**src/rtl/uart_rx_defs.sv**
```systemverilog
// Shared constants for the oversampling UART receiver: state encodings,
// baud divider and majority-vote sample indices.
package uart_rx_defs;

   localparam logic [2:0] IDLE   = 3'd0;
   localparam logic [2:0] START  = 3'd1;
   localparam logic [2:0] DATA   = 3'd2;
   localparam logic [2:0] PARITY = 3'd3;
   localparam logic [2:0] STOP   = 3'd4;
   localparam logic [2:0] BREAK  = 3'd5;

   function automatic int calc_div(input int clk_freq, input int bps, input int os);
      return clk_freq / (bps * os);
   endfunction

   function automatic int mid_lo(input int os);
      return os / 2 - 1;
   endfunction

   function automatic int mid_ctr(input int os);
      return os / 2;
   endfunction

   function automatic int mid_hi(input int os);
      return os / 2 + 1;
   endfunction

   function automatic logic maj3(input logic a, input logic b, input logic c);
      return (a & b) | (a & c) | (b & c);
   endfunction

endpackage

```
**src/rtl/uart_baud_tick.sv**
```systemverilog
// Oversample tick generator: counts 0..DIV-1 and pulses tick on the last count.
// A synchronous clear restarts the phase so sampling lines up with a start edge.
module uart_baud_tick #(
   parameter int DIV = 27
) (
   input  logic sys_clk,
   input  logic sys_rst,
   input  logic clr,
   output logic tick
);

   localparam int            CW   = (DIV > 1) ? $clog2(DIV) : 1;
   localparam logic [CW-1:0] LAST = CW'(DIV - 1);

   logic [CW-1:0] cnt;

   always_ff @(posedge sys_clk or posedge sys_rst) begin
      if (sys_rst)
         cnt <= '0;
      else if (clr || cnt == LAST)
         cnt <= '0;
      else
         cnt <= cnt + CW'(1);
   end

   assign tick = (cnt == LAST) && !clr;

endmodule

```
**src/rtl/uart_rx_oversample.sv**
```systemverilog
// 16x-oversampled UART byte receiver with 3-sample majority vote, false-start
// rejection and framing check. Define UART_RX_PARITY_EN for an even-parity bit.
module uart_rx_oversample import uart_rx_defs::*; #(
   parameter int CLK_FREQ   = 50000000,
   parameter int UART_BPS   = 115200,
   parameter int OVERSAMPLE = 16
) (
   input  logic       sys_clk,
   input  logic       sys_rst,
   input  logic       uart_rxd,
   output logic [7:0] uart_data,
   output logic       uart_done,
   output logic       frame_err,
   output logic       parity_err,
   output logic       busy
);

   localparam int            DIV    = calc_div(CLK_FREQ, UART_BPS, OVERSAMPLE);
   localparam int            SW     = $clog2(OVERSAMPLE);
   localparam logic [SW-1:0] S_LO   = SW'(mid_lo(OVERSAMPLE));
   localparam logic [SW-1:0] S_MID  = SW'(mid_ctr(OVERSAMPLE));
   localparam logic [SW-1:0] S_HI   = SW'(mid_hi(OVERSAMPLE));
   localparam logic [SW-1:0] S_LAST = SW'(OVERSAMPLE - 1);

   logic          rxd_s1, rxd_s2, rxd_prev;
   logic [1:0]    arm;
   logic [2:0]    state;
   logic [SW-1:0] samp_cnt, samp_nxt;
   logic [2:0]    bit_cnt;
   logic [1:0]    votes;
   logic [7:0]    shreg;
   logic          brk_ok;
   logic          tick, start_ok, maj, at_mid, at_end;

`ifdef UART_RX_PARITY_EN
   logic par_bit, par_err_q;
   assign parity_err = par_err_q;
`else
   assign parity_err = 1'b0;
`endif

   uart_baud_tick #(.DIV(DIV)) u_tick (
      .sys_clk (sys_clk),
      .sys_rst (sys_rst),
      .clr     (start_ok),
      .tick    (tick)
   );

   // Synchronizer flops come out of reset high; arm keeps that transient from
   // counting as "line seen high", so a line held low through reset is no start.
   always_ff @(posedge sys_clk or posedge sys_rst) begin
      if (sys_rst) begin
         rxd_s1   <= 1'b1;
         rxd_s2   <= 1'b1;
         rxd_prev <= 1'b0;
         arm      <= 2'b00;
      end else begin
         rxd_s1   <= uart_rxd;
         rxd_s2   <= rxd_s1;
         arm      <= {arm[0], 1'b1};
         rxd_prev <= arm[1] ? rxd_s2 : 1'b0;
      end
   end

   // Sample index of the current tick; the edge itself is sample 0 of the start bit.
   assign start_ok = (state == IDLE) && rxd_prev && !rxd_s2;
   assign samp_nxt = (samp_cnt == S_LAST) ? '0 : samp_cnt + SW'(1);
   assign at_mid   = tick && (samp_nxt == S_HI);
   assign at_end   = tick && (samp_nxt == '0);
   assign maj      = maj3(votes[0], votes[1], rxd_s2);

   always_ff @(posedge sys_clk or posedge sys_rst) begin
      if (sys_rst) begin
         state     <= IDLE;
         busy      <= 1'b0;
         uart_data <= 8'h00;
         uart_done <= 1'b0;
         frame_err <= 1'b0;
         samp_cnt  <= '0;
         bit_cnt   <= 3'd0;
         votes     <= 2'b11;
         shreg     <= 8'h00;
         brk_ok    <= 1'b0;
`ifdef UART_RX_PARITY_EN
         par_bit   <= 1'b0;
         par_err_q <= 1'b0;
`endif
      end else begin
         uart_done <= 1'b0;
         frame_err <= 1'b0;
`ifdef UART_RX_PARITY_EN
         par_err_q <= 1'b0;
`endif
         if (tick) begin
            samp_cnt <= samp_nxt;
            if (samp_nxt == S_LO)  votes[0] <= rxd_s2;
            if (samp_nxt == S_MID) votes[1] <= rxd_s2;
         end

         case (state)
            IDLE: begin
               if (start_ok) begin
                  state    <= START;
                  busy     <= 1'b1;
                  samp_cnt <= '0;
               end
            end
            START: begin
               if (at_mid && maj) begin
                  state <= IDLE;
                  busy  <= 1'b0;
               end else if (at_end) begin
                  state   <= DATA;
                  bit_cnt <= 3'd0;
               end
            end
            DATA: begin
               if (at_mid)
                  shreg <= {maj, shreg[7:1]};
               if (at_end) begin
                  bit_cnt <= bit_cnt + 3'd1;
                  if (bit_cnt == 3'd7) begin
`ifdef UART_RX_PARITY_EN
                     state <= PARITY;
`else
                     state <= STOP;
`endif
                  end
               end
            end
`ifdef UART_RX_PARITY_EN
            PARITY: begin
               if (at_mid) par_bit <= maj;
               if (at_end) state <= STOP;
            end
`endif
            STOP: begin
               // Decide at mid stop bit so a back-to-back start edge is not missed.
               if (at_mid) begin
                  if (!maj) begin
                     frame_err <= 1'b1;
                     brk_ok    <= 1'b0;
                     state     <= BREAK;
                  end else begin
                     state <= IDLE;
                     busy  <= 1'b0;
`ifdef UART_RX_PARITY_EN
                     if (^{shreg, par_bit}) begin
                        par_err_q <= 1'b1;
                     end else begin
                        uart_data <= shreg;
                        uart_done <= 1'b1;
                     end
`else
                     uart_data <= shreg;
                     uart_done <= 1'b1;
`endif
                  end
               end
            end
            BREAK: begin
               if (!rxd_s2) begin
                  brk_ok <= 1'b0;
               end else if (tick) begin
                  if (brk_ok) begin
                     state <= IDLE;
                     busy  <= 1'b0;
                  end else begin
                     brk_ok <= 1'b1;
                  end
               end
            end
            default: begin
               state <= IDLE;
               busy  <= 1'b0;
            end
         endcase
      end
   end

endmodule

```
**config.mk**
```make
export PLATFORM = ihp-sg13g2
export DESIGN_NAME = uart_rx_oversample
export DESIGN_NICKNAME = d
export VERILOG_FILES = /design/src/rtl/uart_rx_defs.sv /design/src/rtl/uart_baud_tick.sv /design/src/rtl/uart_rx_oversample.sv
export SDC_FILE = /design/constraint.sdc
export NUM_CORES = 1
export LEC_CHECK = 0
export BUFFER_PORTS_ARGS = -buffer_cell sg13g2_buf_2
export CAP_MARGIN = 40
export CORE_UTILIZATION = 59
export DETAILED_ROUTE_END_ITERATION = 6
export PLACE_DENSITY_LB_ADDON = 0.2
export RECOVER_POWER = 100
export SLEW_MARGIN = 20
export SYNTH_ARGS = -nofsm -noshare
export SYNTH_HDL_FRONTEND = slang
export SYNTH_SLANG_ARGS = --single-unit
```
**constraint.sdc**
```tcl
create_clock -name sys_clk -period 1.9 [get_ports sys_clk]
set_clock_uncertainty 0.2 [all_clocks]
set_input_delay 0.285 -clock sys_clk [delete_from_list [all_inputs] [get_ports sys_clk]]
set_output_delay 0.285 -clock sys_clk [all_outputs]
set_load 0.05 [all_outputs]
```
**ihp-sg13g2_excerpts/config.mk**
```make
# From ihp-sg13g2/config.mk (excerpt)
# A value set with ?= is a default, which the design's own settings replace.
export DONT_USE_CELLS += \
sg13g2_lgcp_1 \
sg13g2_sighold \
sg13g2_slgcp_1 \
sg13g2_dfrbp_2
export IO_PLACER_V ?= Metal2
export IO_PLACER_H ?= Metal3
export MIN_ROUTING_LAYER    ?= Metal2
export MAX_ROUTING_LAYER    ?= Metal5
```
**ihp-sg13g2_excerpts/tech.lef**
```lef
# From ihp-sg13g2/lef/sg13g2_tech.lef (excerpt)
LAYER Metal1
  TYPE ROUTING ;
  DIRECTION HORIZONTAL ;
  PITCH 0.42 ;
  WIDTH 0.16 ;
END Metal1
LAYER Metal2
  TYPE ROUTING ;
  DIRECTION VERTICAL ;
  PITCH 0.48 ;
  WIDTH 0.20 ;
END Metal2
LAYER Metal3
  TYPE ROUTING ;
  DIRECTION HORIZONTAL ;
  PITCH 0.42 ;
  WIDTH 0.20 ;
END Metal3
LAYER Metal4
  TYPE ROUTING ;
  DIRECTION VERTICAL ;
  PITCH 0.48 ;
  WIDTH 0.20 ;
END Metal4
LAYER Metal5
  TYPE ROUTING ;
  DIRECTION HORIZONTAL ;
  PITCH 0.42 ;
  WIDTH 0.20 ;
END Metal5
# From ihp-sg13g2/lef/sg13g2_stdcell.lef (excerpt)
SITE CoreSite
  CLASS CORE ;
  SIZE 0.48 BY 3.78 ;
END CoreSite
```
**ihp-sg13g2_excerpts/setRC.tcl**
```tcl
# From ihp-sg13g2/setRC.tcl (excerpt)
# kohm/um and pF/um, for estimates until the routed wires are extracted.
set_layer_rc -layer Metal2 -resistance 2.53519E-03 -capacitance 1.69121E-04
set_layer_rc -layer Metal3 -resistance 1.54329E-03 -capacitance 1.82832E-04
set_layer_rc -layer Metal4 -resistance 6.31424E-04 -capacitance 1.66454E-04
set_layer_rc -layer Metal5 -resistance 6.84051E-04 -capacitance 8.57431E-05
set_wire_rc -signal -resistance 2.07259E-03 -capacitance 1.73072E-04
set_wire_rc -clock -resistance 2.48603E-03 -capacitance 1.44812E-04
```
**ihp-sg13g2_excerpts/cells.lib**
```liberty
/* Excerpt of the cell library that the flow read, with its values unchanged. It holds, for a
   selection of cell families, the type with the most total area after synthesis (run 1). Some cells
   of the worst setup path after synthesis (run 1) are included. Delay tables are given for some
   arcs of that path. Of an arc's conditions, only those that set its delay on the path are kept.
   Further tables are examples, with their first few index points only. Everything else is left out.
   */
/* ihp-sg13g2/lib/sg13g2_stdcell_typ_1p20V_25C.lib */
library (sg13g2_stdcell_typ_1p20V_25C) {
  delay_model : table_lookup;
  capacitive_load_unit (1,pf);
  leakage_power_unit : "1pW";
  time_unit : "1ns";
  voltage_unit : "1V";
  input_threshold_pct_fall : 50;
  input_threshold_pct_rise : 50;
  nom_temperature : 25;
  nom_voltage : 1.2;
  output_threshold_pct_fall : 50;
  output_threshold_pct_rise : 50;
  slew_lower_threshold_pct_fall : 20;
  slew_lower_threshold_pct_rise : 20;
  slew_upper_threshold_pct_fall : 80;
  slew_upper_threshold_pct_rise : 80;
  operating_conditions (sg13g2_stdcell_typ_1p20V_25C) {
    process : 1;
    temperature : 25;
    voltage : 1.2;
  }
  lu_table_template (TIMING_DELAY_7x7ds1) {
    variable_1 : input_net_transition;
    variable_2 : total_output_net_capacitance;
  }
  power_lut_template (passive_POWER_7x1ds1) {
    variable_1 : input_transition_time;
  }
  cell (sg13g2_a221oi_1) {
    area : 14.5152;
    pin (Y) {
      direction : "output";
      function : "!((A1*A2)+(B1*B2)+C1)";
      timing () {
        related_pin : "A1";
        timing_sense : negative_unate;
        timing_type : combinational;
        when : "(A2 * B1 * !B2 * !C1)";
        cell_rise (TIMING_DELAY_7x7ds1) {
          index_1 ("0.0186, 0.0966, 0.174, 0.3294, 0.6408, 1.263, 2.5074");
          index_2 ("0.001, 0.0234, 0.039, 0.0648, 0.108, 0.18, 0.3");
          values ( \
            "0.10679, 0.30735, 0.444921, 0.671691, 1.05128, 1.68375, 2.7378", \
            "0.135137, 0.3378, 0.475713, 0.703604, 1.08316, 1.71695, 2.77014", \
            "0.154811, 0.360753, 0.498959, 0.72667, 1.1073, 1.73988, 2.79421", \
            "0.183059, 0.401952, 0.541986, 0.770378, 1.15091, 1.784, 2.83895", \
            "0.219355, 0.471195, 0.61993, 0.854234, 1.2376, 1.87153, 2.92674", \
            "0.256057, 0.574737, 0.74316, 0.998888, 1.39894, 2.04265, 3.09675", \
            "0.29415, 0.717137, 0.92849, 1.22462, 1.67253, 2.3567, 3.43885" \
          );
        }
      }
    }
    pin (A1) {
      direction : "input";
      capacitance : 0.00296655;
      rise_capacitance : 0.00294125;
      fall_capacitance : 0.00299185;
    }
    pin (A2) {
      direction : "input";
      capacitance : 0.00300247;
      rise_capacitance : 0.00305076;
      fall_capacitance : 0.00295419;
    }
    pin (B1) {
      direction : "input";
      capacitance : 0.00292453;
      rise_capacitance : 0.00291621;
      fall_capacitance : 0.00293285;
    }
    pin (B2) {
      direction : "input";
      capacitance : 0.00302059;
      rise_capacitance : 0.00308525;
      fall_capacitance : 0.00295594;
    }
    pin (C1) {
      direction : "input";
      capacitance : 0.0028559;
      rise_capacitance : 0.00293337;
      fall_capacitance : 0.00277843;
    }
  }
  cell (sg13g2_dfrbpq_1) {
    area : 48.9888;
    cell_leakage_power : 510.516;
    pin (Q) {
      direction : "output";
      function : "IQ";
      timing () {
        related_pin : "CLK";
        timing_sense : non_unate;
        timing_type : rising_edge;
        cell_fall (TIMING_DELAY_7x7ds1) {
          index_1 ("0.0186, 0.0966, 0.174, 0.3294, 0.6408, 1.263, 2.5074");
          index_2 ("0.001, 0.0234, 0.039, 0.0648, 0.108, 0.18, 0.3");
          values ( \
            "0.154285, 0.209118, 0.243731, 0.300859, 0.396453, 0.555453, 0.820278", \
            "0.191894, 0.246853, 0.281603, 0.338701, 0.434144, 0.593605, 0.857955", \
            "0.217177, 0.272107, 0.306819, 0.363899, 0.459339, 0.618299, 0.883161", \
            "0.253708, 0.308658, 0.343414, 0.400468, 0.495945, 0.654813, 0.919667", \
            "0.304544, 0.359502, 0.394272, 0.451322, 0.546755, 0.705678, 0.97054", \
            "0.373717, 0.428682, 0.463415, 0.520528, 0.615938, 0.774976, 1.03977", \
            "0.460282, 0.51517, 0.549932, 0.607023, 0.702482, 0.861511, 1.12629" \
          );
        }
      }
    }
    pin (CLK) {
      direction : "input";
      capacitance : 0.00276968;
      rise_capacitance : 0.00296935;
      fall_capacitance : 0.00253673;
      internal_power () {
        rise_power (passive_POWER_7x1ds1) {
          index_1 ("0.0186, 0.0966");
          values ( \
            "0.0110468, 0.0106605" \
          );
        }
      }
    }
    pin (D) {
      direction : "input";
      capacitance : 0.00141962;
      rise_capacitance : 0.00140953;
      fall_capacitance : 0.00142972;
    }
    pin (RESET_B) {
      direction : "input";
      capacitance : 0.00508666;
      rise_capacitance : 0.00509659;
      fall_capacitance : 0.00507838;
    }
    ff (IQ,IQN) {
      clear : "RESET_B'";
      clocked_on : "CLK";
      next_state : "D";
    }
  }
  cell (sg13g2_mux2_1) {
    area : 18.144;
    cell_leakage_power : 246.339;
    pin (X) {
      direction : "output";
      function : "(!S*A0)+(S*A1)";
    }
    pin (A0) {
      direction : "input";
      capacitance : 0.00278055;
      rise_capacitance : 0.00282301;
      fall_capacitance : 0.00273808;
    }
    pin (A1) {
      direction : "input";
      capacitance : 0.00288461;
      rise_capacitance : 0.0029269;
      fall_capacitance : 0.00284232;
    }
    pin (S) {
      direction : "input";
      capacitance : 0.00505031;
      rise_capacitance : 0.00509659;
      fall_capacitance : 0.00500403;
    }
  }
  cell (sg13g2_nand3_1) {
    area : 9.072;
    cell_leakage_power : 87.1848;
    pin (Y) {
      direction : "output";
      function : "!(A*B*C)";
    }
    pin (A) {
      direction : "input";
      capacitance : 0.00287977;
      rise_capacitance : 0.00291574;
      fall_capacitance : 0.0028438;
    }
    pin (B) {
      direction : "input";
      capacitance : 0.00300949;
      rise_capacitance : 0.00311491;
      fall_capacitance : 0.00290407;
    }
    pin (C) {
      direction : "input";
      capacitance : 0.00297917;
      rise_capacitance : 0.00310025;
      fall_capacitance : 0.00285809;
    }
  }
  cell (sg13g2_nor2_1) {
    area : 7.2576;
    cell_leakage_power : 82.9235;
    pin (Y) {
      direction : "output";
      function : "!(A+B)";
    }
    pin (A) {
      direction : "input";
      capacitance : 0.00304068;
      rise_capacitance : 0.00301218;
      fall_capacitance : 0.00306918;
    }
    pin (B) {
      direction : "input";
      capacitance : 0.00291906;
      rise_capacitance : 0.00299277;
      fall_capacitance : 0.00284534;
    }
  }
  cell (sg13g2_o21ai_1) {
    area : 9.072;
    cell_leakage_power : 126.64;
    pin (Y) {
      direction : "output";
      function : "!((A1+A2)*B1)";
    }
    pin (A1) {
      direction : "input";
      capacitance : 0.00337155;
      rise_capacitance : 0.00346418;
      fall_capacitance : 0.00327892;
    }
    pin (A2) {
      direction : "input";
      capacitance : 0.0033406;
      rise_capacitance : 0.00352754;
      fall_capacitance : 0.00315366;
    }
    pin (B1) {
      direction : "input";
      capacitance : 0.00320963;
      rise_capacitance : 0.00329962;
      fall_capacitance : 0.00311964;
    }
  }
}
```
Yosys cells after proc, flatten, opt, wreduce, memory -nomap -nowiden
Index checks and enable logic that the tools add are counted.

operators by class
  add/subtract/negate cells = 3
  multipliers = 0
  divide/modulo/power cells = 0
  order comparisons = 0
  eq/ne operators = 24
  shift operators = 0
  multiplexer cells = 40
  bitwise operators = 6
  reduce and logical (&&, ||, !) cells = 21

operator list
  operator             count
  $mux 3               13
  $ne 2x2->1 const B   11
  $mux 1               18
  $mux 4               4
  $reduce_and 8->1     2
  $pmux 3 s5           1
  $eq 4x4->1 const B   3
  $eq 3x3->1 const B   3
  $reduce_and 4->1     2
  $logic_and 1x1->1    6
  $ne 3x3->1 const B   2
  $pmux 3 s2           1
  $reduce_and 2->1     3
  $add 5x1->5 const B  1
  $eq 5x5->1 const B   1
  $mux 5               1
  $pmux 1 s5           1
  $add 4x1->4 const B  1
  $eq 4x3->1 const B   1
  $logic_not 4->1      1
  $reduce_bool 2->1    2
  $add 3x1->3 const B  1
  $and 1x1->1          3
  $eq 3x1->1 const B   1
  other kinds (9)      11

word-level totals
  register bits after elaboration = 42
  latch bits = 0
  bits in writable memories = 0
  memory bits (read-only) = 0
  input bits = 3
  memories kept = 0

Depth between registers and ports, before layout
Gate-level depths: netlist (run 1).

  depth in word-level cells = 9
  mapped depth = 7
  gate-level depth less buffers = 5

Modules after synthesis
Synthesis (run 1) repeated with hierarchy kept, for this count alone.

unflattened totals
  cells, all modules = 184
  area, all modules = 3592.5 um^2

by module, submodules not included
  module              times used  cells each  area an instance (um^2)  sequential area each (um^2)
  uart_rx_oversample  1           151         3031.9                   1812.6
  uart_baud_tick      1           33          560.6                    244.9

Worst setup path before layout (run 1)
OpenSTA, ideal clock, no wires.

  path kind = register -> register
  from = register u_tick.cnt[0]
  to = register state[1]
  setup time = 119 ps
  arrival time = 996 ps
  required time = 1581 ps
  setup slack = 585 ps
  stages on the path, launching flop included = 7
  clock period less this slack = 1315 ps
  cell sequence = dfrbpq_1 -> nand2b_2 -> or3_1 -> buf_4 -> a221oi_1 -> nand3_1 -> mux2_1

between the ends
  cells in the longest elaborated chain, start to end = 6
  elaborated cells on any way between the ends = 12

RTL lines
  what                                                                    line                       source
  start: declaration                                                      uart_baud_tick.sv:15       logic [CW-1:0] cnt;
  start signal: assignment                                                uart_baud_tick.sv:23       cnt <= cnt + CW'(1);
  $eq 5x5->1 *                                                            uart_baud_tick.sv:26       assign tick = (cnt == LAST) && !clr;
  $logic_and 1x1->1 *                                                     uart_baud_tick.sv:26
  $logic_and 1x1->1                                                       uart_rx_oversample.sv:68   assign at_mid = tick && (samp_nxt == S_HI);
  $logic_and 1x1->1                                                       uart_rx_oversample.sv:109  if (at_mid && maj) begin
  $ne 3x3->1 (no source line) / $mux 3 (equally long branches)            n/a
  $reduce_and 8->1 (no source line) / $pmux 3 s5 (equally long branches)  n/a
  end signal: assignment                                                  uart_rx_oversample.sv:74   state <= IDLE;
  end signal: assignment                                                  uart_rx_oversample.sv:110  state <= IDLE;
  end signal: assignment                                                  uart_rx_oversample.sv:113  state <= DATA;
  end: declaration                                                        uart_rx_oversample.sv:27   logic [2:0] state;

Mark *: on every way between the ends. The rest lies on a longest branch, timed or not.
A chain may end at the register's enable or synchronous reset.

Worst setup path in the final report (run 1)
  from = register u_tick.cnt[0]
  to = register uart_data[7]

between the ends
  cells in the longest elaborated chain, start to end = 4

RTL lines
  what                               line                       source
  $eq 5x5->1                         uart_baud_tick.sv:26
  $logic_and 1x1->1                  uart_baud_tick.sv:26
  $logic_and 1x1->1                  uart_rx_oversample.sv:68
  $reduce_and 3->1 (no source line)  n/a
  end signal: assignment             uart_rx_oversample.sv:155  uart_data <= shreg;
  end: declaration                   uart_rx_oversample.sv:11   output logic [7:0] uart_data,

Every way passes these cells.

Cells and area after synthesis (run 1), for the excerpt's cell types
cells by type
  cell type         count  area (um^2)
  dfrbpq_1          42     2057.5
  mux2_1            19     344.7
  nor2_1            12     87.1
  nand3_1           9      81.6
  o21ai_1           9      81.6
  a221oi_1          4      58.1
  other types (29)  92     932.5
  all cells         187    3643.2

Worst setup path after synthesis (run 1), arc by arc
OpenSTA, ideal clock, no wires.

launch
  path kind = register -> register
  clock arrival at the launching flip-flop = 0.0000 ns

arc by arc
  cell type  pins    edges       slew at the input (ns)  load (pF)  cell delay (ns)  arrival at the output (ns)
  dfrbpq_1   CLK->Q  rise->fall  0.0000                  0.0183     0.1876           0.1876
  nand2b_2   A_N->Y  fall->fall  0.0641                  0.0133     0.1344           0.3221
  or3_1      C->X    fall->fall  0.0578                  0.0036     0.1356           0.4576
  buf_4      A->X    fall->fall  0.0362                  0.0209     0.0847           0.5424
  a221oi_1   A1->Y   fall->rise  0.0314                  0.0031     0.1304           0.6728
  nand3_1    B->Y    rise->fall  0.1096                  0.0133     0.1624           0.8351
  mux2_1     S->X    fall->rise  0.1376                  0.0014     0.1611           0.9962

at the end point
  arrival time = 0.9962 ns
  required time = 1.5809 ns
  setup slack = 0.5847 ns

==> impl_metrics.json, run 1 <==
{
  "end_kind": "flip-flop",
  "grt_first_pass_wirelength_mm": 8.37,
  "p_leak_nw": 144,
  "worstPathMaxFanout": 8,
  "critPathMaxStageDelay_ns": 0.26,
  "die_w_um": 114,
  "cts_buffer_depth": 2,
  "reg2reg_from": "u_tick.cnt[0]",
  "synth_top_area_frac": 0.565,
  "ys_seq_area_frac": 0.565,
  "drv_fanout": 0,
  "syn_nets": 190,
  "tns_ns": 0,
  "finalHoldWorstSlack_ns": -0.000370,
  "final_nets": 218,
  "antenna_cells": 0,
  "synth_flop_cell": "dfrbpq_1",
  "grt_overflow": 0,
  "grt_usage": 0.0578,
  "metal4_usage": 0,
  "violations": "hold timing",
  "start_util": 0.616,
  "cts_tree": "built",
  "grt_busiest_layer": "Metal2",
  "dpl.hpwl_mm": 3.65,
  "yosys.area_share.xor_xnor": 0.0319,
  "finalPower_mw": 2.28,
  "numPortBuffers": 13,
  "synthToLayoutAreaGrowth_pct": 6.97,
  "synth_area_mm2": 0.00364,
  "grt_antenna_before_repair": 0,
  "r2r_setup_slack_ns": 0.27,
  "drt-initial-drc-count": 76,
  "dr_total_vias": 1376,
  "critPathKind": "reg -> reg",
  "cp_num_buf_inv": 1,
  "insertion_delay_ns": 0.22,
  "grtUsagemetal3": 0.0928,
  "status": "complete, but fails checks",
  "synthTopCellsByArea": "dfrbpq_1 56%, mux2_1 9.5%, nor2_1 2.4%, nand3_1 2.2%, nor2b_1 2.2%",
  "cts-root-buf": "buf_4",
  "fp.dieArea_mm2": 0.0129,
  "startpoint": "u_tick.cnt[0]",
  "wl_per_cell_um": 22.5,
  "cts_buffers": 9,
  "gp_congestion": 0.475,
  "ys_types": 35,
  "die_y_um": 114,
  "setup_violations": 0,
  "slew-limit-headroom": 0.896,
  "maxCapViolations": 0,
  "avgSynthCellArea_um2": 19.5,
  "ioPinCount": 15,
  "start_kind": "flip-flop",
  "synth_comb_area_leader": "simple AND/OR/NAND/NOR gates",
  "p_per_area_mw_per_mm2": 584,
  "synth-compound-area-share": 0.0737,
  "grt_max_degree": 9,
  "ys_warn_count": 1,
  "hold_class": "reg -> reg",
  "ctsResizeCount": 0,
  "post-route-min-period_ns": 1.63,
  "cp_slowest_cell": "buf_1",
  "synth_cells": 187,
  "fp-row-count": 20,
  "worstMarginPinSlew_ns": 0.260,
  "min-delay-start": "arm[0]",
  "clock-sinks": 42,
  "vdd.ir_drop.worst_mv": 5.23,
  "synth_seq_cells": 42,
  "drt_first_pass_iters": 4,
  "viasPerCell": 6.28,
  "use_metal2": 0.144,
  "grt_pass1_vias": 1439,
  "synth_top_cell_by_area": "dfrbpq_1",
  "required_ns": 1.81,
  "core_mm2": 0.00591,
  "fmax_ghz": 0.612,
  "ant_nets": 0,
  "drt-total-wl_mm": 4.94,
  "synthSimpleGateAreaFrac": 0.197,
  "hold_violations": 1,
  "muxShareOfSynthArea": 0.0946,
  "drc": 0,
  "clk_pin_slew_ns": 0.04,
  "maxSlewViolCount": 0,
  "postCtsSetupRepairBufs": 0,
  "fin_crit_sh": 0.859,
  "taps": 0,
  "worstPathArrival_ns": 1.54,
  "cts-htree-levels": 3,
  "drive_gt1_frac": 0.0685,
  "rsz0062_at_grt": "no",
  "crit_chain": "nand2b_1, nor3_2, nand3_1, nor4_1, buf_1, mux2_1",
  "cpLargestDelayFamily": "simple AND/OR/NAND/NOR gates"
}
-- cell type report --
cell class                      count  area [um2]
Clock buffer                        9         131
Sequential cell                    42        2060
Timing Repair Buffer               24         187
Clock inverter                      6        32.7
Inverter                            8        43.5
Fill cell                         292        2020
Tie cell                            2        14.5
Multi-Input combinational cell    128        1430
-- flip-flops by register name (all words and copies together) (netlist names), 2 cells and up --
name,count
samp_cnt,4
arm,2
bit_cnt,3
u_tick.cnt,5
shreg,8
state,3
uart_data,8
votes,2
-- layer usage --
metal | wire (um) | share of wire
Metal2 | 2600 | 0.53
Metal3 | 2230 | 0.45
Metal4 | 100 | 0.020
Metal5 | 0 | 0
-- through the flow --
step	cells	utilization	cell area, um2	hold WS (ns)	setup WS, ns
finish	219	0.659	3900	-0.000370	0.267
floorplan	187	-	3640	-0.0164	0.475
detailed placement	203	0.635	3760	-0.00812	0.290
global route	219	0.659	3900	0.00912	0.0843
CTS	219	0.665	3940	0.00327	0.280
global placement	203	0.635	3760	-0.0140	0.375
-- synth_stat cells (4+ instances only) --
cell and number:
a21oi_1 6, a221oi_1 4, and2_1 8, dfrbpq_1 42, inv_1 8, mux2_1 19, nand2_1 10, nand2b_1 4
nand3_1 9, nand4_1 5, nor2_1 12, nor2b_1 9, o21ai_1 9, xnor2_1 5
-- worst reg2reg max path, stage delays in order, from the launching register on --
cell	delay (ns)
dfrbpq_1	0.22
nand2b_1	0.16
nor3_2	0.19
nand3_1	0.12
nor4_1	0.16
buf_1	0.26
mux2_1	0.21
-- power breakdown --
part	internal [mW]	switching (mW)	total, mW
registers	1.37	0.101	1.47
logic	0.195	0.238	0.433
clock network	0.183	0.195	0.378
-- timing repair --
| action | in CTS | in global routing |
|---|---|---|
| setup endpoints to repair | 0 | 0 |
| hold buffers | 1 | 0 |
| hold endpoints to repair | 1 | 0 |
-- final timing paths --
| kind | end | cells past startpoint |
|---|---|---|
| min in group asynchronous | rxd_prev | 2 |
| min | arm[1] | 0 |
| max in group asynchronous | state[0] | 4 |
| max reg2reg | uart_data[7] | 6 |
| min reg2reg | arm[1] | 0 |
| max | uart_data[7] | 6 |
-- kinds of logic after synthesis --
kind of cell,count (synthesis)
AOI/OAI and AO/OA,25
and+or+nand+nor,76
DFF,42
other,2
buffers and inverters,15
muxes,19
xor gates and xnor gates,8
-- placed cells by master, fill, tap and decap left out, drive strengths merged, types with 2 or more instances in the layout --
master	n
xnor2	5
buf	32
mux2	19
and2	8
a221oi	4
nand4	5
and4	3
a22oi	2
nor4	3
nor2b	9
a21o	3
nor3	5
nand2b	5
nand2	12
nand3	9
a21oi	7
dfrbpq	42
xor2	3
o21ai	9
nor2	13
inv	14
(Power assumes the default switching activity.)
==> inputs of run 2 (changes only) <==
Settings changed: CORE_UTILIZATION 59 to 58, SYNTH_HIERARCHICAL from default to 1.
==> run 2 against run 1 <==
Critical path type unchanged; cell area increased by 2.4%; core utilization increased by 1.6 points; sequential cell count stayed put; the run now ends clean; sequential power shrank 9.5%; highest routed layer unchanged; via count up 5.2%; critical path depth rose by 4; synthesized cell count shrank 1.6%; largest power group unchanged; wire length increased by 10%.
==> impl_metrics.json, run 2 <==
{
  "drc": 0,
  "ioPinCount": 15,
  "r2r_cells": 10,
  "hold_violations": 0,
  "fillers": 285,
  "hold_depth": 0,
  "ys_seq_area_frac": 0.573,
  "ant_nets": 0,
  "worstMarginPinSlew_ns": 0.225,
  "placedCellCount": 211,
  "drive_gt1_frac": 0.0987,
  "grt_antenna_before_repair": 0,
  "p_per_area_mw_per_mm2": 487,
  "grt_pass1_vias": 1506,
  "layout_commonest_cell": "dfrbpq_1",
  "cts_tree": "built",
  "core_mm2": 0.00591,
  "grt_first_pass_wirelength_mm": 8.91,
  "wl_per_cell_um": 23.4,
  "synth_top_area_frac": 0.573,
  "setup_violations": 0,
  "grt_busiest_layer": "Metal2",
  "critPathKind": "reg -> reg",
  "dr_total_vias": 1448,
  "synth_cells": 184,
  "start_util": 0.607,
  "ys_warn_count": 4,
  "maxCapViolations": 0,
  "antenna_cells": 0,
  "hold_class": "reg -> reg",
  "grt_overflow": 0,
  "r2r_setup_slack_ns": 0.14,
  "combinationalPowerShare": 0.115,
  "synth_most_common_cell": "dfrbpq_1",
  "synth_area_mm2": 0.00359,
  "grtUsagemetal3": 0.0939,
  "final_nets": 231,
  "mostFrequentLayoutCells": "41 x dfrbpq_1, 34 x buf_1, 18 x mux2_1",
  "cts_buffers": 9,
  "die_y_um": 114,
  "power_switching_mw": 0.368,
  "cts_buffer_depth": 2,
  "synth_seq_cells": 42,
  "netlist_top_cells_count": "42 x dfrbpq_1, 18 x mux2_1, 16 x nand2_1",
  "p_int_mw": 1.58,
  "dpl.hpwl_mm": 3.86,
  "seqPwrFrac": 0.681,
  "fmax_ghz": 0.568,
  "taps": 0,
  "fp-row-count": 20,
  "drt-initial-drc-count": 79,
  "maxSlewViolCount": 0,
  "grt_max_degree": 9,
  "worstPathMaxFanout": 6,
  "clkPwrFrac": 0.204,
  "insertion_delay_ns": 0.23,
  "start_kind": "flip-flop",
  "clk_pin_slew_ns": 0.05,
  "synth_flop_cell": "dfrbpq_1",
  "slew-limit-headroom": 0.910,
  "fp.dieArea_mm2": 0.0129,
  "ys_types": 27,
  "synthToLayoutAreaGrowth_pct": 11.1,
  "reg_top3": "shreg: 8 flops, uart_data: 8 flops, u_tick/cnt: 5 flops",
  "status": "finished, final reports clean",
  "metal4_usage": 0,
  "drv_fanout": 0,
  "pre_cts_slack_ns": 0.0471,
  "fin_crit_sh": 0.927,
  "drt_first_pass_iters": 4,
  "syn_nets": 187,
  "grt_usage": 0.0629,
  "fin_cells": 233,
  "use_metal2": 0.167,
  "worstPathArrival_ns": 1.67,
  "synth_top_cell_by_area": "dfrbpq_1",
  "die_w_um": 114,
  "end_kind": "flip-flop",
  "avgSynthCellArea_um2": 19.5,
  "p_sw_frac": 0.189,
  "cts-root-buf": "buf_4",
  "drt-total-wl_mm": 5.44,
  "cts-htree-levels": 3,
  "post-route-min-period_ns": 1.76,
  "viasPerCell": 6.21,
  "vdd.ir_drop.worst_mv": 5.80,
  "gp_congestion": 0.456,
  "p_leak_nw": 140,
  "layout_setup_ws_ns": 0.138,
  "numPortBuffers": 13,
  "required_ns": 1.81,
  "clock-sinks": 42,
  "synthTopCellsByArea": "dfrbpq_1 57%, mux2_1 9.1%, nand2_1 3.2%, a21o_1 3.2%, nand2b_1 3.0%"
}
## run 2: critical path: stages (launching register included)
cell      delay [ns]
dfrbpq_2        0.22
a21oi_2         0.08
nand2b_1        0.11
nor2_2          0.07
nor4_2          0.13
buf_2           0.15
and4_2          0.23
nand2_2         0.11
nor4_1          0.16
nand2b_1        0.11
a21o_1          0.08
## run 2: power by group through the flow
stage,Sequential (mW),Clock (mW),Combinational [mW]
global placement,1.34,0,0.213
CTS,1.32,0.408,0.224
floorplan,1.34,0,0.212
finish,1.33,0.397,0.223
global route,1.33,0.445,0.247
detailed placement,1.34,0,0.220
## run 2: repair_timing
item	CTS	global route
setup buffers	0	4
resized for setup	0	4
hold buffers	2	0
setup endpoints to repair	0	18
hold endpoints to repair	2	0
## run 2: cell type report
class	instances	area (um2)	area share
multi-input cells	126	1390	0.348
flip-flops and latches	42	2060	0.516
clock inverters	6	32.7	0.00819
repair buffers	39	314	0.0787
clock buffers	10	138	0.0346
tie cells	2	14.5	0.00364
inverters	8	43.5	0.0109
## run 2: logic make-up (layout without fill, tap and decap cells)
group	Yosys count	count (layout)	share of synthesized area
multiplexers	18	18	0.0909
buffers and inverters	14	63	0.0404
AO/OA/AOI/OAI	32	32	0.0899
XOR/XNOR	3	3	0.0121
AND/OR/NAND/NOR	73	73	0.190
other	2	2	0.00404
flip-flops	42	42	0.573
## run 2: per-layer routing
layer	vias up	wire (um)
Metal1	757	-
Metal2	658	3060
Metal3	33	2240
Metal4	0	149
Metal5	-	0
## run 2: path summary, 6_finish.rpt
kind                                from          to
worst max-delay path            state[2]  bit_cnt[2]
worst min-delay path              arm[0]      arm[1]
worst max register to register  state[2]  bit_cnt[2]
worst min register to register    arm[0]      arm[1]
max in group asynchronous        sys_rst        busy
min in group asynchronous        sys_rst    shreg[7]
## run 2: stage by stage
| stage | hold slack, ns | util | power [mW] | setup TNS [ns] | instance area, um2 |
|---|---|---|---|---|---|
| global placement | -0.0164 | 0.639 | 1.55 | 0 | 3780 |
| global route | 0.00931 | 0.675 | 2.02 | -0.00636 | 3990 |
| floorplan | -0.0164 | - | 1.55 | -0.389 | 3630 |
| detailed placement | -0.0121 | 0.639 | 1.56 | 0 | 3780 |
| finish | 0.00122 | 0.675 | 1.94 | 0 | 3990 |
| CTS | 0.00158 | 0.674 | 1.96 | 0 | 3980 |
==> inputs of run 3 (changes only) <==
Settings changed: PLACE_DENSITY_LB_ADDON 0.2 to 0.25.
==> run 3 against run 2 <==
The run now ends with hold timing unresolved; register-to-register slack is essentially flat; combinational power shrank 4%; clock power shrank 7.3%; non-clock buffer count shrank 1; sequential share of layout area grew 0.21 points; via count shrank 0.41%; worst setup slack gained 0.0049 ns; sequential power is essentially flat; wire length shrank 6.0%; power shrank 1.6%; critical path depth is the same; largest cell class unchanged; highest routed layer is now Metal5.
==> impl_metrics.json, run 3 (same netlist as run 2, synthesis figures left out) <==
{
  "status": "complete, but fails checks",
  "violations": "hold timing",
  "p_per_area_mw_per_mm2": 482,
  "setup_violations": 0,
  "crit_cells": 10,
  "maxCapViolations": 0,
  "core_mm2": 0.00591,
  "clk_pin_slew_ns": 0.04,
  "start_kind": "flip-flop",
  "synthToLayoutAreaGrowth_pct": 10.6,
  "layout_commonest_cell": "dfrbpq_1",
  "dr_total_vias": 1442,
  "pre_cts_slack_ns": 0.0494,
  "insertion_delay_ns": 0.22,
  "worstMarginPinSlew_ns": 0.224,
  "ioPinCount": 15,
  "grt_antenna_before_repair": 0,
  "drt_first_pass_iters": 4,
  "clock-sinks": 42,
  "final_nets": 230,
  "fmax_ghz": 0.569,
  "cts_tree": "built",
  "gp_congestion": 0.474,
  "drc": 0,
  "clkPwrFrac": 0.192,
  "hold_class": "reg -> reg",
  "cpLargestDelayFamily": "simple AND/OR/NAND/NOR gates",
  "crit_chain": "a21oi_2, nand2b_1, nor2_2, nor4_2, nand2b_2, nor4_2, nand3_1, nor2_2, buf_4, mux2_1",
  "drv_fanout": 0,
  "critPathKind": "reg -> reg",
  "fin_crit_sh": 0.925,
  "die_y_um": 114,
  "design_area_mm2": 0.00397,
  "grt_max_degree": 9,
  "cts-root-buf": "buf_4",
  "grt_pass1_vias": 1468,
  "viasPerCell": 6.24,
  "r2r_cells": 10,
  "grt_usage": 0.0602,
  "power_switching_mw": 0.345,
  "drt-metal2-wl_mm": 2.79,
  "wl_metal3_mm": 2.19,
  "fp-row-count": 20,
  "cts-htree-levels": 3,
  "vdd.ir_drop.worst_mv": 4.28,
  "taps": 0,
  "ant_nets": 0,
  "slew-limit-headroom": 0.911,
  "mostFrequentLayoutCells": "41 x dfrbpq_1, 32 x buf_1, 18 x mux2_1",
  "hold_depth": 0,
  "cts_buffers": 9,
  "critPathMaxStageDelay_ns": 0.22,
  "startpoint": "state[2]",
  "cp_num_buf_inv": 1,
  "worstPathMaxFanout": 8,
  "r2r_end": "uart_data[4]",
  "required_ns": 1.80,
  "drt-total-wl_mm": 5.12,
  "fin_util": 0.672,
  "finalHoldWorstSlack_ns": -0.000831,
  "fp.dieArea_mm2": 0.0129,
  "p_int_mw": 1.57,
  "drt-initial-drc-count": 76,
  "post-route-min-period_ns": 1.76,
  "die_w_um": 114,
  "wl_per_cell_um": 22.2,
  "reg2reg_from": "state[2]",
  "antenna_cells": 0,
  "worstPathArrival_ns": 1.66,
  "layout_setup_ws_ns": 0.143,
  "fillers": 283,
  "endpoint": "uart_data[4]",
  "grt_first_pass_wirelength_mm": 8.51,
  "wl_metal4_um": 127,
  "end_kind": "flip-flop",
  "rsz0062_at_grt": "no",
  "reg_top3": "shreg: 8 flops, uart_data: 8 flops, u_tick/cnt: 5 flops",
  "cp_slowest_cell": "dfrbpq_2",
  "seqPwrFrac": 0.696,
  "hold_violations": 1,
  "cts_buffer_depth": 2,
  "p_leak_nw": 142,
  "dpl_cell_area_mm2": 0.00376,
  "dpl.hpwl_mm": 3.83,
  "drive_gt1_frac": 0.0952,
  "r2r_setup_slack_ns": 0.14,
  "start_util": 0.607,
  "numPortBuffers": 13,
  "p_sw_frac": 0.180,
  "maxSlewViolCount": 0,
  "grt_overflow": 0,
  "combinationalPowerShare": 0.111
}
run 3: layer usage:
| metal | track usage | vias to the layer above | part of all wire |
|---|---|---|---|
| Metal1 | - | 755 | - |
| Metal2 | 0.153 | 660 | 0.55 |
| Metal3 | 0.0942 | 25 | 0.43 |
| Metal4 | 0 | 2 | 0.025 |
| Metal5 | 0 | - | 0.0014 |
run 3: power by group through the flow:
stage	combinational [mW]	sequential (mW)	clock, mW
after floorplan	0.212	1.34	0
after global placement	0.201	1.34	0
after detailed placement	0.211	1.35	0
after CTS	0.216	1.33	0.379
after global routing	0.240	1.34	0.412
final	0.213	1.33	0.368
run 3: timing repair:
item,CTS,global route
setup buffers,0,6
hold endpoints to repair,2,0
endpoints found under the setup margin,0,21
resized for setup,0,4
hold buffers,2,0
run 3: per-stage QoR:
step	instances	total power, mW	TNS (ns)
after floorplan	184	1.55	-0.389
after global placement	208	1.54	0
after detailed placement	208	1.56	0
after CTS	225	1.93	0
after global routing	231	1.99	0
final	231	1.91	0
run 3: final cells by class:
type / instances / area, um2 / area share
clock buffer: 9 / 131 / 0.0329
clock inverter: 6 / 32.7 / 0.00822
inverter: 8 / 43.5 / 0.0110
multi-input combinational: 126 / 1390 / 0.349
sequential: 42 / 2060 / 0.518
tie: 2 / 14.5 / 0.00365
timing repair buffer: 38 / 307 / 0.0772
run 3: how the worst min path moves through the flow:
stage / from / slack, ns / end
detailed placement: rxd_s1 / -0.02 / rxd_s2
global route: arm[0] / 0.004 / arm[1]
global placement: rxd_s1 / -0.01 / rxd_s2
CTS: arm[0] / 0.001 / arm[1]
floorplan: arm[0] / -0.02 / arm[1]
finish: arm[0] / -0.0008 / arm[1]
